The PDK used here is IHP SG13G2 with a modified .lib file: the timing, capacitance and power values were changed, while the .lef, .gds and wire RC files are unchanged. All results below are for the modified .lib, and differ from what the original PDK gives.

===== src/rtl/ctrl_seq_p.sv =====
// -----------------------------------------------------------------------------
// ctrl_seq_p -- parametrised VeriRISC control sequencer
//
// Purpose
//   Steps the 8-phase instruction cycle (INST_ADDR .. STORE) and decodes the
//   IR opcode into the datapath strobes that drive the PC, ACC, memory and IR
//   enables. It also provides:
//   - opcodes wider than 3 bits, where values >= 8 are "ext" opcodes;
//   - memory wait states in INST_FETCH and OP_FETCH;
//   - a sticky HALTED state that is left with resume.
//
// Parameters
//   OPCODE_W  opcode width (>= 3). Values 0..7 use the opcode_t encodings.
//   MEM_WAIT  extra stall cycles in INST_FETCH and in OP_FETCH (0..15).
//
// Configuration macro
//   CTRL_ILLEGAL_EN
//     Defined:   an ext opcode in OP_ADDR pulses illegal and halt, and the
//                sequencer then enters HALTED.
//     Undefined: ext opcodes run as NOP, and illegal is tied to 0.
//
// Ports
//   clk        in   rising-edge clock
//   rst_       in   asynchronous assert, active-low reset
//   en         in   advance enable; when 0, state and wait counter hold
//   opcode     in   IR opcode field; held stable from IDLE to the end of the
//                   instruction
//   zero       in   ACC==0 flag
//   resume     in   leaves HALTED (ignored in every other state)
//   phase      out  current phase 0..7; 0 while HALTED
//   halted     out  1 while in HALTED
//   mem_rd     out  memory read strobe
//   load_ir    out  IR load
//   inc_pc     out  PC increment
//   load_ac    out  ACC load
//   load_pc    out  PC load (jump)
//   mem_wr     out  memory write strobe
//   halt       out  asserted in OP_ADDR on a HLT decode (one cycle when en=1)
//   illegal    out  asserted in OP_ADDR on an ext opcode (macro builds only)
//   state_dbg  out  raw FSM state (0..7 = phases, 8 = HALTED)
//
// Advance rule
//   en is a plain advance qualifier, not a handshake. A state transition or a
//   wait-counter update happens only on a rising clk edge where en=1. The
//   strobes always decode the state that is currently held, so a stalled phase
//   keeps its strobes asserted.
// -----------------------------------------------------------------------------
module ctrl_seq_p #(
  parameter int OPCODE_W = 3,
  parameter int MEM_WAIT = 0
) (
  input  logic                clk,
  input  logic                rst_,
  input  logic                en,
  input  logic [OPCODE_W-1:0] opcode,
  input  logic                zero,
  input  logic                resume,
  output logic [2:0]          phase,
  output logic                halted,
  output logic                mem_rd,
  output logic                load_ir,
  output logic                inc_pc,
  output logic                load_ac,
  output logic                load_pc,
  output logic                mem_wr,
  output logic                halt,
  output logic                illegal,
  output logic [3:0]          state_dbg
);

  typedef enum logic [2:0] {
    HLT = 3'd0,
    SKZ = 3'd1,
    ADD = 3'd2,
    AND = 3'd3,
    XOR = 3'd4,
    LDA = 3'd5,
    STO = 3'd6,
    JMP = 3'd7
  } opcode_t;

  // Phase states share their encoding with the phase output.
  // HALTED sits outside the 3-bit phase range.
  typedef enum logic [3:0] {
    INST_ADDR  = 4'd0,
    INST_FETCH = 4'd1,
    INST_LOAD  = 4'd2,
    IDLE       = 4'd3,
    OP_ADDR    = 4'd4,
    OP_FETCH   = 4'd5,
    ALU_OP     = 4'd6,
    STORE      = 4'd7,
    HALTED     = 4'd8
  } state_t;

  localparam logic [3:0] MEM_WAIT_C = 4'(MEM_WAIT);

  state_t     state;
  logic [3:0] wait_cnt;

  // ---------------------------------------------------------------------------
  // Opcode classification
  // ---------------------------------------------------------------------------
  opcode_t op_t;
  logic    ext;       // opcode >= 8
  logic    ext_trap;  // an ext opcode that must halt the machine
  logic    is_hlt;
  logic    is_skz;
  logic    is_alu;    // ADD | AND | XOR | LDA
  logic    is_sto;
  logic    is_jmp;

  assign op_t = opcode_t'(opcode[2:0]);

  generate
    if (OPCODE_W > 3) begin : g_ext
      assign ext = |opcode[OPCODE_W-1:3];
    end else begin : g_no_ext
      assign ext = 1'b0;
    end
  endgenerate

  // Every named decode is qualified with !ext. Otherwise an ext opcode such as
  // 4'h8 would alias onto HLT through its low three bits.
  assign is_hlt = !ext && (op_t == HLT);
  assign is_skz = !ext && (op_t == SKZ);
  assign is_alu = !ext && ((op_t == ADD) || (op_t == AND) ||
                           (op_t == XOR) || (op_t == LDA));
  assign is_sto = !ext && (op_t == STO);
  assign is_jmp = !ext && (op_t == JMP);

`ifdef CTRL_ILLEGAL_EN
  assign ext_trap = ext;
  assign illegal  = (state == OP_ADDR) && ext;
`else
  assign ext_trap = 1'b0;
  assign illegal  = 1'b0;
`endif

  // ---------------------------------------------------------------------------
  // State register and wait counter
  // ---------------------------------------------------------------------------
  // Each fetch phase loads wait_cnt on entry and holds the phase while
  // wait_cnt is non-zero. As a result, a fetch phase lasts MEM_WAIT+1
  // enabled cycles.
  always_ff @(posedge clk or negedge rst_) begin
    if (!rst_) begin
      state    <= INST_ADDR;
      wait_cnt <= 4'd0;
    end else if (en) begin
      case (state)
        INST_ADDR: begin
          state    <= INST_FETCH;
          wait_cnt <= MEM_WAIT_C;
        end
        INST_FETCH: begin
          if (wait_cnt != 4'd0) wait_cnt <= wait_cnt - 4'd1;
          else                  state    <= INST_LOAD;
        end
        INST_LOAD: state <= IDLE;
        IDLE:      state <= OP_ADDR;
        OP_ADDR: begin
          // The PC is incremented in this phase, so on resume the machine
          // continues at the instruction after the HLT.
          if (is_hlt || ext_trap) begin
            state <= HALTED;
          end else begin
            state    <= OP_FETCH;
            wait_cnt <= MEM_WAIT_C;
          end
        end
        OP_FETCH: begin
          if (wait_cnt != 4'd0) wait_cnt <= wait_cnt - 4'd1;
          else                  state    <= ALU_OP;
        end
        ALU_OP: state <= STORE;
        STORE:  state <= INST_ADDR;
        HALTED: begin
          if (resume) state <= INST_ADDR;
        end
        default: state <= INST_ADDR;
      endcase
    end
  end

  // ---------------------------------------------------------------------------
  // Status outputs. These depend only on the state register, so a reset
  // drops them asynchronously.
  // ---------------------------------------------------------------------------
  assign state_dbg = state;
  assign halted    = (state == HALTED);
  assign phase     = halted ? 3'd0 : state_dbg[2:0];

  // ---------------------------------------------------------------------------
  // Strobe decode
  // ---------------------------------------------------------------------------
  always_comb begin
    mem_rd  = 1'b0;
    load_ir = 1'b0;
    inc_pc  = 1'b0;
    load_ac = 1'b0;
    load_pc = 1'b0;
    mem_wr  = 1'b0;
    halt    = 1'b0;
    case (state)
      INST_FETCH: begin
        mem_rd = 1'b1;
      end
      INST_LOAD, IDLE: begin
        mem_rd  = 1'b1;
        load_ir = 1'b1;
      end
      OP_ADDR: begin
        inc_pc = 1'b1;
        halt   = is_hlt || ext_trap;
      end
      OP_FETCH: begin
        mem_rd = is_alu;
      end
      ALU_OP: begin
        mem_rd  = is_alu;
        load_ac = is_alu;
        inc_pc  = is_skz && zero;
        load_pc = is_jmp;
      end
      STORE: begin
        mem_rd  = is_alu;
        load_ac = is_alu;
        inc_pc  = is_jmp;
        load_pc = is_jmp;
        mem_wr  = is_sto;
      end
      default: ;
    endcase
  end

endmodule


===== config.mk =====
export PLATFORM = ihp-sg13g2
export DESIGN_NAME = ctrl_seq_p
export DESIGN_NICKNAME = d
export VERILOG_FILES = /design/src/rtl/ctrl_seq_p.sv
export SDC_FILE = /design/constraint.sdc
export NUM_CORES = 1
export LEC_CHECK = 0
export BUFFER_PORTS_ARGS = -buffer_cell sg13g2_buf_2
export CAP_MARGIN = 20
export CORE_AREA = 24 24 87 90
export DETAILED_ROUTE_END_ITERATION = 12
export DIE_AREA = 0 0 111 114
export LIB_FILES = /design/modified/sg13g2_stdcell_typ_1p20V_25C.lib
export PLACE_DENSITY = 0.52
export SYNTH_ARGS = -nofsm -noshare
export SYNTH_HDL_FRONTEND = slang
export SYNTH_SLANG_ARGS = --single-unit

===== constraint.sdc =====
create_clock -name clk -period 0.8 [get_ports clk]
set_input_delay 0.16 -clock clk [delete_from_list [all_inputs] [get_ports clk]]
set_output_delay 0.16 -clock clk [all_outputs]
set_load 0.02 [all_outputs]

===== ihp-sg13g2_excerpts/config.mk =====
# Some lines of ihp-sg13g2/config.mk
# The design's config.mk overrides what is set with ?=.
export DONT_USE_CELLS += \
sg13g2_lgcp_1 \
sg13g2_sighold \
sg13g2_slgcp_1 \
sg13g2_dfrbp_2
export CORE_MARGIN ?= 17.5
export PLACE_DENSITY ?= 0.65
export MIN_ROUTING_LAYER    ?= Metal2
export MAX_ROUTING_LAYER    ?= Metal5

===== ihp-sg13g2_excerpts/tech.lef =====
# Some lines of ihp-sg13g2/lef/sg13g2_tech.lef
LAYER Metal2
  TYPE ROUTING ;
  DIRECTION VERTICAL ;
  PITCH 0.48 ;
  WIDTH 0.20 ;
END Metal2
LAYER Metal3
  TYPE ROUTING ;
  DIRECTION HORIZONTAL ;
  PITCH 0.42 ;
  WIDTH 0.20 ;
END Metal3
LAYER Metal4
  TYPE ROUTING ;
  DIRECTION VERTICAL ;
  PITCH 0.48 ;
  WIDTH 0.20 ;
END Metal4
LAYER Metal5
  TYPE ROUTING ;
  DIRECTION HORIZONTAL ;
  PITCH 0.42 ;
  WIDTH 0.20 ;
END Metal5
# Some lines of ihp-sg13g2/lef/sg13g2_stdcell.lef
SITE CoreSite
  CLASS CORE ;
  SIZE 0.48 BY 3.78 ;
END CoreSite

===== ihp-sg13g2_excerpts/setRC.tcl =====
# Some lines of ihp-sg13g2/setRC.tcl
# kohm/um and pF/um, for estimates until the routed wires are extracted.
set_layer_rc -layer Metal2 -resistance 2.53519E-03 -capacitance 1.69121E-04
set_layer_rc -layer Metal3 -resistance 1.54329E-03 -capacitance 1.82832E-04
set_layer_rc -layer Metal4 -resistance 6.31424E-04 -capacitance 1.66454E-04
set_layer_rc -layer Metal5 -resistance 6.84051E-04 -capacitance 8.57431E-05
set_wire_rc -signal -resistance 2.07259E-03 -capacitance 1.73072E-04
set_wire_rc -clock -resistance 2.48603E-03 -capacitance 1.44812E-04

===== ihp-sg13g2_excerpts/modified/cells.lib =====
/* Modified .lib (not the original IHP SG13G2 values) */
/* An excerpt, not the whole library; the values are the modified ones that the flow read. Cells:
   for some kinds of gate, the type with the most instances after synthesis. Some cells of the worst
   setup path after layout are included. Some of that path's arcs have their delay table, with only
   the index points near the path's slews and loads. Of an arc's conditions, only those that set its
   delay on the path are kept. Further tables are examples, with their first few index points only.
   Everything else is left out. */
/* /design/modified/sg13g2_stdcell_typ_1p20V_25C.lib (modified) */
library (sg13g2_stdcell_typ_1p20V_25C) {
  delay_model : table_lookup;
  capacitive_load_unit (1,pf);
  leakage_power_unit : "1pW";
  time_unit : "1ns";
  voltage_unit : "1V";
  nom_voltage : 1.2;
  power_lut_template (POWER_7x7ds1) {
    variable_1 : input_transition_time;
    variable_2 : total_output_net_capacitance;
  }
  lu_table_template (TIMING_DELAY_7x7ds1) {
    variable_1 : input_net_transition;
    variable_2 : total_output_net_capacitance;
  }
  power_lut_template (passive_POWER_7x1ds1) {
    variable_1 : input_transition_time;
  }
  cell (sg13g2_a22oi_1) {
    area : 10.8486;
    cell_leakage_power : 105.537;
    pin (Y) {
      direction : "output";
      function : "!((A1*A2)+(B1*B2))";
      timing () {
        related_pin : "A2";
        timing_sense : negative_unate;
        timing_type : combinational;
        when : "(A1 * B1)";
        cell_fall (TIMING_DELAY_7x7ds1) {
          index_1 ("0.0186, 0.0966");
          index_2 ("0.001, 0.0234, 0.039");
          values ( \
            "0.0333838, 0.0989129, 0.143214", \
            "0.0542141, 0.124672, 0.16925" \
          );
        }
      }
    }
    pin (A1) {
      direction : "input";
      capacitance : 0.00294843;
    }
    pin (A2) {
      direction : "input";
      capacitance : 0.00294091;
    }
    pin (B1) {
      direction : "input";
      capacitance : 0.00288598;
    }
    pin (B2) {
      direction : "input";
      capacitance : 0.00286462;
    }
  }
  cell (sg13g2_and3_1) {
    area : 12.7008;
    cell_leakage_power : 143.729;
    pin (X) {
      direction : "output";
      function : "(A*B*C)";
      timing () {
        related_pin : "A";
        timing_sense : positive_unate;
        timing_type : combinational;
        cell_rise (TIMING_DELAY_7x7ds1) {
          index_1 ("0.0186, 0.0966, 0.174");
          index_2 ("0.001, 0.0234");
          values ( \
            "0.0539402, 0.0993048", \
            "0.07302, 0.118691", \
            "0.0869094, 0.133501" \
          );
        }
      }
    }
    pin (A) {
      direction : "input";
      capacitance : 0.00218072;
    }
    pin (B) {
      direction : "input";
      capacitance : 0.00216239;
    }
    pin (C) {
      direction : "input";
      capacitance : 0.00216933;
    }
  }
  cell (sg13g2_buf_1) {
    area : 7.2576;
    cell_leakage_power : 92.6663;
    pin (X) {
      direction : "output";
      function : "A";
    }
    pin (A) {
      direction : "input";
      capacitance : 0.00199178;
    }
  }
  cell (sg13g2_buf_2) {
    area : 9.072;
    pin (X) {
      direction : "output";
      function : "A";
      timing () {
        related_pin : "A";
        timing_sense : positive_unate;
        timing_type : combinational;
        cell_rise (TIMING_DELAY_7x7ds1) {
          index_1 ("0.0186, 0.0966");
          index_2 ("0.001, 0.0468");
          values ( \
            "0.0280342, 0.063101", \
            "0.0467542, 0.0823615" \
          );
        }
        cell_fall (TIMING_DELAY_7x7ds1) {
          index_1 ("0.0186, 0.0966");
          index_2 ("0.001, 0.0468");
          values ( \
            "0.0305239, 0.061284", \
            "0.0486644, 0.0800745" \
          );
        }
      }
    }
    pin (A) {
      direction : "input";
      capacitance : 0.00230495;
    }
  }
  cell (sg13g2_dfrbpq_1) {
    area : 48.9888;
    cell_leakage_power : 352.256;
    pin (Q) {
      direction : "output";
      function : "IQ";
      timing () {
        related_pin : "CLK";
        timing_sense : non_unate;
        timing_type : rising_edge;
        cell_rise (TIMING_DELAY_7x7ds1) {
          index_1 ("0.0186, 0.0966, 0.174");
          index_2 ("0.001, 0.0234, 0.039");
          values ( \
            "0.0765929, 0.108562, 0.129787", \
            "0.0950027, 0.127254, 0.148536", \
            "0.10758, 0.139772, 0.161049" \
          );
        }
      }
    }
    pin (CLK) {
      direction : "input";
      capacitance : 0.00238192;
      internal_power () {
        rise_power (passive_POWER_7x1ds1) {
          index_1 ("0.0186, 0.0966, 0.174");
          values ( \
            "0.00784323, 0.00756895, 0.0075877" \
          );
        }
      }
    }
    pin (D) {
      direction : "input";
      capacitance : 0.00122087;
    }
    pin (RESET_B) {
      direction : "input";
      capacitance : 0.00437453;
    }
    ff (IQ,IQN) {
      clear : "RESET_B'";
      clocked_on : "CLK";
      next_state : "D";
    }
  }
  cell (sg13g2_inv_1) {
    area : 5.4432;
    cell_leakage_power : 48.5125;
    pin (Y) {
      direction : "output";
      function : "!(A)";
      timing () {
        related_pin : "A";
        timing_sense : negative_unate;
        timing_type : combinational;
        cell_rise (TIMING_DELAY_7x7ds1) {
          index_1 ("0.0186, 0.0966");
          index_2 ("0.001, 0.0234, 0.039");
          values ( \
            "0.0115162, 0.0475423, 0.0717567", \
            "0.0223067, 0.0713322, 0.0965115" \
          );
        }
      }
    }
    pin (A) {
      direction : "input";
      capacitance : 0.00243733;
    }
  }
  cell (sg13g2_nand2_1) {
    area : 7.2576;
    cell_leakage_power : 59.3093;
    pin (Y) {
      direction : "output";
      function : "!(A*B)";
      timing () {
        related_pin : "A";
        timing_sense : negative_unate;
        timing_type : combinational;
        cell_rise (TIMING_DELAY_7x7ds1) {
          index_1 ("0.0186, 0.0966");
          index_2 ("0.001, 0.0234, 0.039");
          values ( \
            "0.0129493, 0.0495104, 0.0741547", \
            "0.0249122, 0.0738224, 0.0993459" \
          );
        }
      }
    }
    pin (A) {
      direction : "input";
      capacitance : 0.00279935;
    }
    pin (B) {
      direction : "input";
      capacitance : 0.00288878;
    }
  }
  cell (sg13g2_nor3_1) {
    area : 9.072;
    cell_leakage_power : 82.7232;
    pin (Y) {
      direction : "output";
      function : "!(A+B+C)";
      timing () {
        related_pin : "C";
        timing_sense : negative_unate;
        timing_type : combinational;
        cell_rise (TIMING_DELAY_7x7ds1) {
          index_1 ("0.0186, 0.0966");
          index_2 ("0.001, 0.0234");
          values ( \
            "0.0335317, 0.156101", \
            "0.0487561, 0.174045" \
          );
        }
      }
      internal_power () {
        related_pin : "C";
        rise_power (POWER_7x7ds1) {
          index_1 ("0.0186, 0.0966");
          index_2 ("0.001, 0.0234");
          values ( \
            "0.00263731, 0.00292742", \
            "0.00251746, 0.00273695" \
          );
        }
      }
    }
    pin (A) {
      direction : "input";
      capacitance : 0.00219802;
    }
    pin (B) {
      direction : "input";
      capacitance : 0.00220625;
    }
    pin (C) {
      direction : "input";
      capacitance : 0.00211609;
    }
  }
  cell (sg13g2_o21ai_1) {
    area : 9.072;
    cell_leakage_power : 93.7136;
    pin (Y) {
      direction : "output";
      function : "!((A1+A2)*B1)";
      timing () {
        related_pin : "A1";
        timing_sense : negative_unate;
        timing_type : combinational;
        cell_rise (TIMING_DELAY_7x7ds1) {
          index_1 ("0.0186, 0.0966");
          index_2 ("0.001, 0.0234");
          values ( \
            "0.0507995, 0.169957", \
            "0.0724647, 0.194584" \
          );
        }
      }
      internal_power () {
        related_pin : "B1";
        rise_power (POWER_7x7ds1) {
          index_1 ("0.0186, 0.0966, 0.174");
          index_2 ("0.001, 0.0234, 0.039");
          values ( \
            "0.00108747, 0.00141724, 0.00141235", \
            "0.000988987, 0.00126568, 0.00129071", \
            "0.0010842, 0.0011728, 0.00126035" \
          );
        }
      }
    }
    pin (A1) {
      direction : "input";
      capacitance : 0.0028321;
    }
    pin (A2) {
      direction : "input";
      capacitance : 0.0028061;
    }
    pin (B1) {
      direction : "input";
      capacitance : 0.00269609;
    }
  }
  cell (sg13g2_or2_1) {
    area : 9.072;
    cell_leakage_power : 52.8517;
    pin (X) {
      direction : "output";
      function : "(A+B)";
      timing () {
        related_pin : "A";
        timing_sense : positive_unate;
        timing_type : combinational;
        cell_fall (TIMING_DELAY_7x7ds1) {
          index_1 ("0.0186, 0.0966");
          index_2 ("0.001, 0.0234");
          values ( \
            "0.0825282, 0.140065", \
            "0.108658, 0.166927" \
          );
        }
      }
    }
    pin (A) {
      direction : "input";
      capacitance : 0.00167875;
    }
    pin (B) {
      direction : "input";
      capacitance : 0.00156204;
    }
  }
  cell (sg13g2_tielo) {
    area : 7.2576;
    cell_leakage_power : 42.229;
    pin (L_LO) {
      direction : "output";
      function : "0";
    }
  }
  cell (sg13g2_xnor2_1) {
    area : 14.5152;
    cell_leakage_power : 157.761;
    pin (Y) {
      direction : "output";
      function : "!(A^B)";
      timing () {
        related_pin : "A";
        timing_sense : non_unate;
        timing_type : combinational;
        cell_rise (TIMING_DELAY_7x7ds1) {
          index_1 ("0.0186, 0.0966");
          index_2 ("0.001, 0.0234, 0.039");
          values ( \
            "0.0489565, 0.167773, 0.248712", \
            "0.073744, 0.196725, 0.277991" \
          );
        }
      }
    }
    pin (A) {
      direction : "input";
      capacitance : 0.00528448;
    }
    pin (B) {
      direction : "input";
      capacitance : 0.00478301;
    }
  }
}

(results with the modified .lib)
Yosys cells after proc, flatten, opt, wreduce, memory -nomap -nowiden

Cells that the tools add are included.

Multiplexer cells: 16
$add $sub $neg: 1
Reductions and logical operators: 15
Equal/unequal tests: 20

Operators with widths:

| operator            | number |
|---|---|
| $pmux 4 s8          | 1 |
| $mux 4              | 6 |
| $eq 4x3->1 const B  | 4 |
| $eq 3x3->1 const B  | 4 |
| $pmux 4 s3          | 1 |
| $eq 4x2->1 const B  | 2 |
| $ne 2x2->1 const B  | 4 |
| $reduce_and 4->1    | 2 |
| $eq 3x2->1 const B  | 2 |
| $reduce_or 2->1     | 3 |
| $reduce_or 3->1     | 2 |
| $mux 1              | 5 |
| $eq 4x1->1 const B  | 1 |
| $eq 4x4->1 const B  | 1 |
| $logic_not 4->1     | 1 |
| $reduce_bool 4->1   | 1 |
| $sub 4x1->4 const B | 1 |
| $eq 3x1->1 const B  | 1 |
| $logic_not 3->1     | 1 |
| $logic_or 1x1->1    | 3 |
| $mux 3              | 1 |
| $pmux 1 s3          | 1 |
| $reduce_bool 3->1   | 1 |
| $ne 2x1->1 const B  | 1 |
| other kinds (2)     | 2 |

Word-level logic and storage cells: 54
Flip-flop bits (word level): 8
Output and inout port bits: 16

Logic depth before layout (Yosys ltp)

Depth after elaboration: 5
Mapped depth: 5

Worst setup path before layout

OpenSTA, ideal clock, no wires.

Path kind: input -> output
Start: input port opcode[1]
End: output port inc_pc
Setup slack: 0.151 ns
Stages: 4
Arrival: 0.489 ns
Path through: or2_1 -> o21ai_1 -> a22oi_1 -> nor3_1

Cells in the longest elaborated chain, start to end: 3
Elaborated cells on any way between the ends: 4

RTL lines:

| item              | line | source |
|---|---|---|
| start, declared   | 55   | `input logic [OPCODE_W-1:0] opcode,` |
| $eq 3x1->1        | 126  | `assign is_skz = !ext && (op_t == SKZ);` |
| $logic_and 1x1->1 | 223  | `inc_pc = is_skz && zero;` |
| $pmux 1 s3 (*)    | 205  | `case (state)` |
| end, declared     | 62   | `output logic inc_pc,` |

Every way passes the cells marked *; elsewhere a longest branch is shown, timed or not.

Worst setup path in the final report

Ends and elaborated chain as after synthesis.

Cells and area after synthesis, for the excerpt's cell types

Instances and area:

| library cell                  | number | area (um2) |
|---|---|---|
| inv_1                         | 13     | 70.8 |
| nor3_1                        | 10     | 90.7 |
| o21ai_1                       | 9      | 81.6 |
| dfrbpq_1                      | 8      | 391.9 |
| buf_1                         | 5      | 36.3 |
| a22oi_1                       | 4      | 43.4 |
| nand2_1                       | 4      | 29.0 |
| or2_1                         | 2      | 18.1 |
| xnor2_1                       | 1      | 14.5 |
| and3_1                        | 1      | 12.7 |
| tielo                         | 1      | 7.3 |
| types not in the excerpt (11) | 26     | 304.8 |
| total                         | 84     | 1101.2 |

Cell delays on the worst setup path of the routed design

With extracted wires. A load is pins plus wire; the timer also models wire resistance, so a delay can differ from the table's value at that load.

Path kind: input -> output
Arrival at the input port: 0.1600 ns

Arc by arc:

| library cell | arc     | edge in and out | input wire delay (ns) | input transition (ns) | output load (pF) | arc delay (ns) | output arrival (ns) |
|---|---|---|---|---|---|---|---|
| buf_2        | A to X  | fall to fall    | 0.0001                | 0.0002                | 0.0167           | 0.0367         | 0.1968 |
| or2_1        | A to X  | fall to fall    | 0.0001                | 0.0185                | 0.0039           | 0.0899         | 0.2867 |
| o21ai_1      | A1 to Y | fall to rise    | 0.0000                | 0.0265                | 0.0038           | 0.0679         | 0.3547 |
| a22oi_1      | A2 to Y | rise to fall    | 0.0000                | 0.0557                | 0.0030           | 0.0494         | 0.4041 |
| nor3_1       | C to Y  | fall to rise    | 0.0000                | 0.0374                | 0.0029           | 0.0476         | 0.4518 |
| buf_2        | A to X  | rise to rise    | 0.0000                | 0.0472                | 0.0228           | 0.0515         | 0.5033 |

Arrival: 0.5036 ns
Data required time: 0.6400 ns
Setup slack: 0.1364 ns

(results with the modified .lib)
==> results.py <==
metrics = {
    "run_status": {
        "status": "completed",
    },
    "route": {
        "route.metal4.wl_um": 41,
        "wl_metal2_um": 1410,
        "drtAntennaViolNets": 0,
        "drt-initial-drc-count": 36,
        "first_pass_iters": 4,
        "wl_metal3_um": 1040,
        "routed_via_density": 5.78,
        "wl_um": 2490,
        "drc": 0,
        "wire_per_inst_um": 23.5,
        "num_vias": 613,
    },
    "place": {
        "hpwl_um": 2020,
        "place_congestion": 0.510,
        "place_inst": 103,
        "dp_slack_ns": 0.137,
        "port_buffers": 22,
    },
    "setup_path": {
        "reg2reg_from": "state_dbg[3]",
        "cp_data_arrival_time_ns": 0.50,
        "path_class": "input pin to output pin",
        "cp_data_required_time_ns": 0.64,
        "cp-startpoint": "opcode[1]",
        "rrSetupSlack_ns": 0.29,
        "worstPathMaxFanout": 4,
        "end_kind": "output pin",
        "start_kind": "input pin",
    },
    "sta": {
        "slew_headroom_pct": 95.1,
        "grt_setup_unrepaired": "false",
        "post-route-min-period_ns": 0.664,
        "final.setup.tns_ns": 0,
        "setup_ws_ns": 0.136,
        "skew_ns": 0.00251,
        "fanout_violations": 0,
        "fmax_ghz": 1.51,
        "period_share_pct": 83.0,
        "hold_viol": 0,
        "slew_viol_final": 0,
        "tightestPinTransition_ns": 0.122,
        "setup_viol": 0,
    },
    "grt": {
        "grt_max_degree": 9,
        "track_usage_pct": 2.93,
        "grt_first_pass_wirelength_um": 3960,
        "gr-total-overflow": 0,
        "grt_pass1_vias": 624,
        "antenna_found_initial": 0,
    },
    "power": {
        "powerDensity_nw_per_um2": 1130,
        "power.leakage_nw": 119,
        "irDropWorstVdd_mv": 4.02,
    },
    "synthesis": {
        "synth_cell_types": 22,
        "ys_ff_latch": 8,
        "syn_nets": 92,
        "seq_area_frac_synth_pct": 35.6,
        "syn_area_sq_um": 1100,
        "avgSynthCellArea_sq_um": 13.1,
        "syn_inst": 84,
        "ys_warn_count": 1,
    },
    "clocking": {
        "postCtsSetupRepairBufs": 0,
        "numCtsBuffers": 3,
        "path_clk_slew_ns": 0.02,
        "clock_path_buffers": 2,
        "ctsHoldBuffers": 0,
        "clkLatencyLatePin_ns": 0.07,
        "clkSinkCount": 8,
        "root_buffer": "buf_2",
        "htreeDepth": 1,
        "cts-resized-gates": 0,
        "cts_tree": "built",
    },
    "final_layout": {
        "syn_to_final_growth_pct": 15.8,
        "n_antenna_cell": 0,
        "nets": 116,
        "layout-drive-gt1-share_pct": 26.4,
        "fin_cells": 106,
        "finalCoreUtilization_pct": 33.5,
        "mostFrequentLayoutCells": "buf_2, inv_1, nor3_1",
        "mostFrequentLayoutCell": "buf_2",
    },
    "floorplanning": {
        "dieWidth_um": 111,
        "tapCellCount": 0,
        "die_h_um": 114,
        "die_area_sq_um": 12700,
        "placeableCoreArea_sq_um": 3800,
        "rows": 16,
        "initial_core_util_pct": 29.0,
        "ios": 24,
    },
    "hold_path": {
        "hold_class": "flip-flop to flip-flop",
        "min_from": "wait_cnt[3]",
    },
    "run": {
        "drv_cap": 0,
    },
}
-- cell families after synthesis --
| kind of cell | after synthesis | synth area share [%] |
|---|---|---|
| AOI/OAI and AO/OA | 18 | 16.8 |
| xor gates and xnor gates | 1 | 1.32 |
| buffers and inverters | 21 | 14.5 |
| DFF | 8 | 35.6 |
| other | 1 | 0.659 |
| and+or+nand+nor | 35 | 31.1 |
-- path summary, 6_finish.rpt --
path | to | cells past startpoint
worst max register to register | wait_cnt[1] | 4
worst min-delay path | wait_cnt[3] | 2
min in group asynchronous | wait_cnt[1] | 1
max in group asynchronous | state_dbg[2] | 1
worst max-delay path | inc_pc | 6
worst min register to register | wait_cnt[3] | 2
-- critical path, stage by stage --
cell     delay (ns)
buf_2          0.04
or2_1          0.09
o21ai_1        0.07
a22oi_1        0.05
nor3_1         0.05
buf_2          0.05
-- registers in the layout (all words and copies together), names as in the netlist --
| register | count |
|---|---|
| state_dbg | 4 |
| wait_cnt | 4 |
-- layout make-up --
cell class | count | area (sq um)
Timing Repair Buffer | 27 | 236
Fill cell | 262 | 2530
Multi-Input combinational cell | 54 | 543
Inverter | 13 | 70.8
Sequential cell | 8 | 392
Tie cell | 1 | 7.26
Clock buffer | 3 | 27.2
-- through the flow --
step	hold WS [ns]	instance area, sq um	power, mW
floorplan	0.122	1100	1.12
global placement	0.128	1250	1.33
detailed placement	0.129	1250	1.33
CTS	0.132	1280	1.46
global route	0.140	1280	1.61
finish	0.131	1280	1.44
-- report_power, final --
| group | switching, mW | internal, mW |
|---|---|---|
| logic | 0.454 | 0.241 |
| clock network | 0.0829 | 0.0461 |
| registers | 0.0917 | 0.525 |
| total | 0.628 | 0.812 |
-- cells in the mapped netlist --
cell type / instances / area [sq um]
nor2_1: 6 / 43.5
nor3_1: 10 / 90.7
buf_1: 5 / 36.3
or2_1: 2 / 18.1
tielo: 1 / 7.26
buf_8: 1 / 23.6
nand2b_1: 2 / 18.1
a22oi_1: 4 / 43.4
inv_1: 13 / 70.8
nor4_2: 2 / 43.5
nor3_2: 1 / 16.3
o21ai_1: 9 / 81.6
nand3_1: 3 / 27.2
xnor2_1: 1 / 14.5
and3_1: 1 / 12.7
dfrbpq_1: 8 / 392
nand2_1: 4 / 29.0
buf_4: 2 / 29.0
a21o_1: 1 / 12.7
a221oi_1: 2 / 29.0
a21oi_1: 2 / 18.1
nor4_1: 4 / 43.5
-- metal layers --
metal	global-route usage, %	share of wire (%)
Metal5	0	0
Metal4	0	1.6
Metal3	4.29	42
Metal2	7.94	57
No activity file was read; power rests on OpenSTA's default activity.
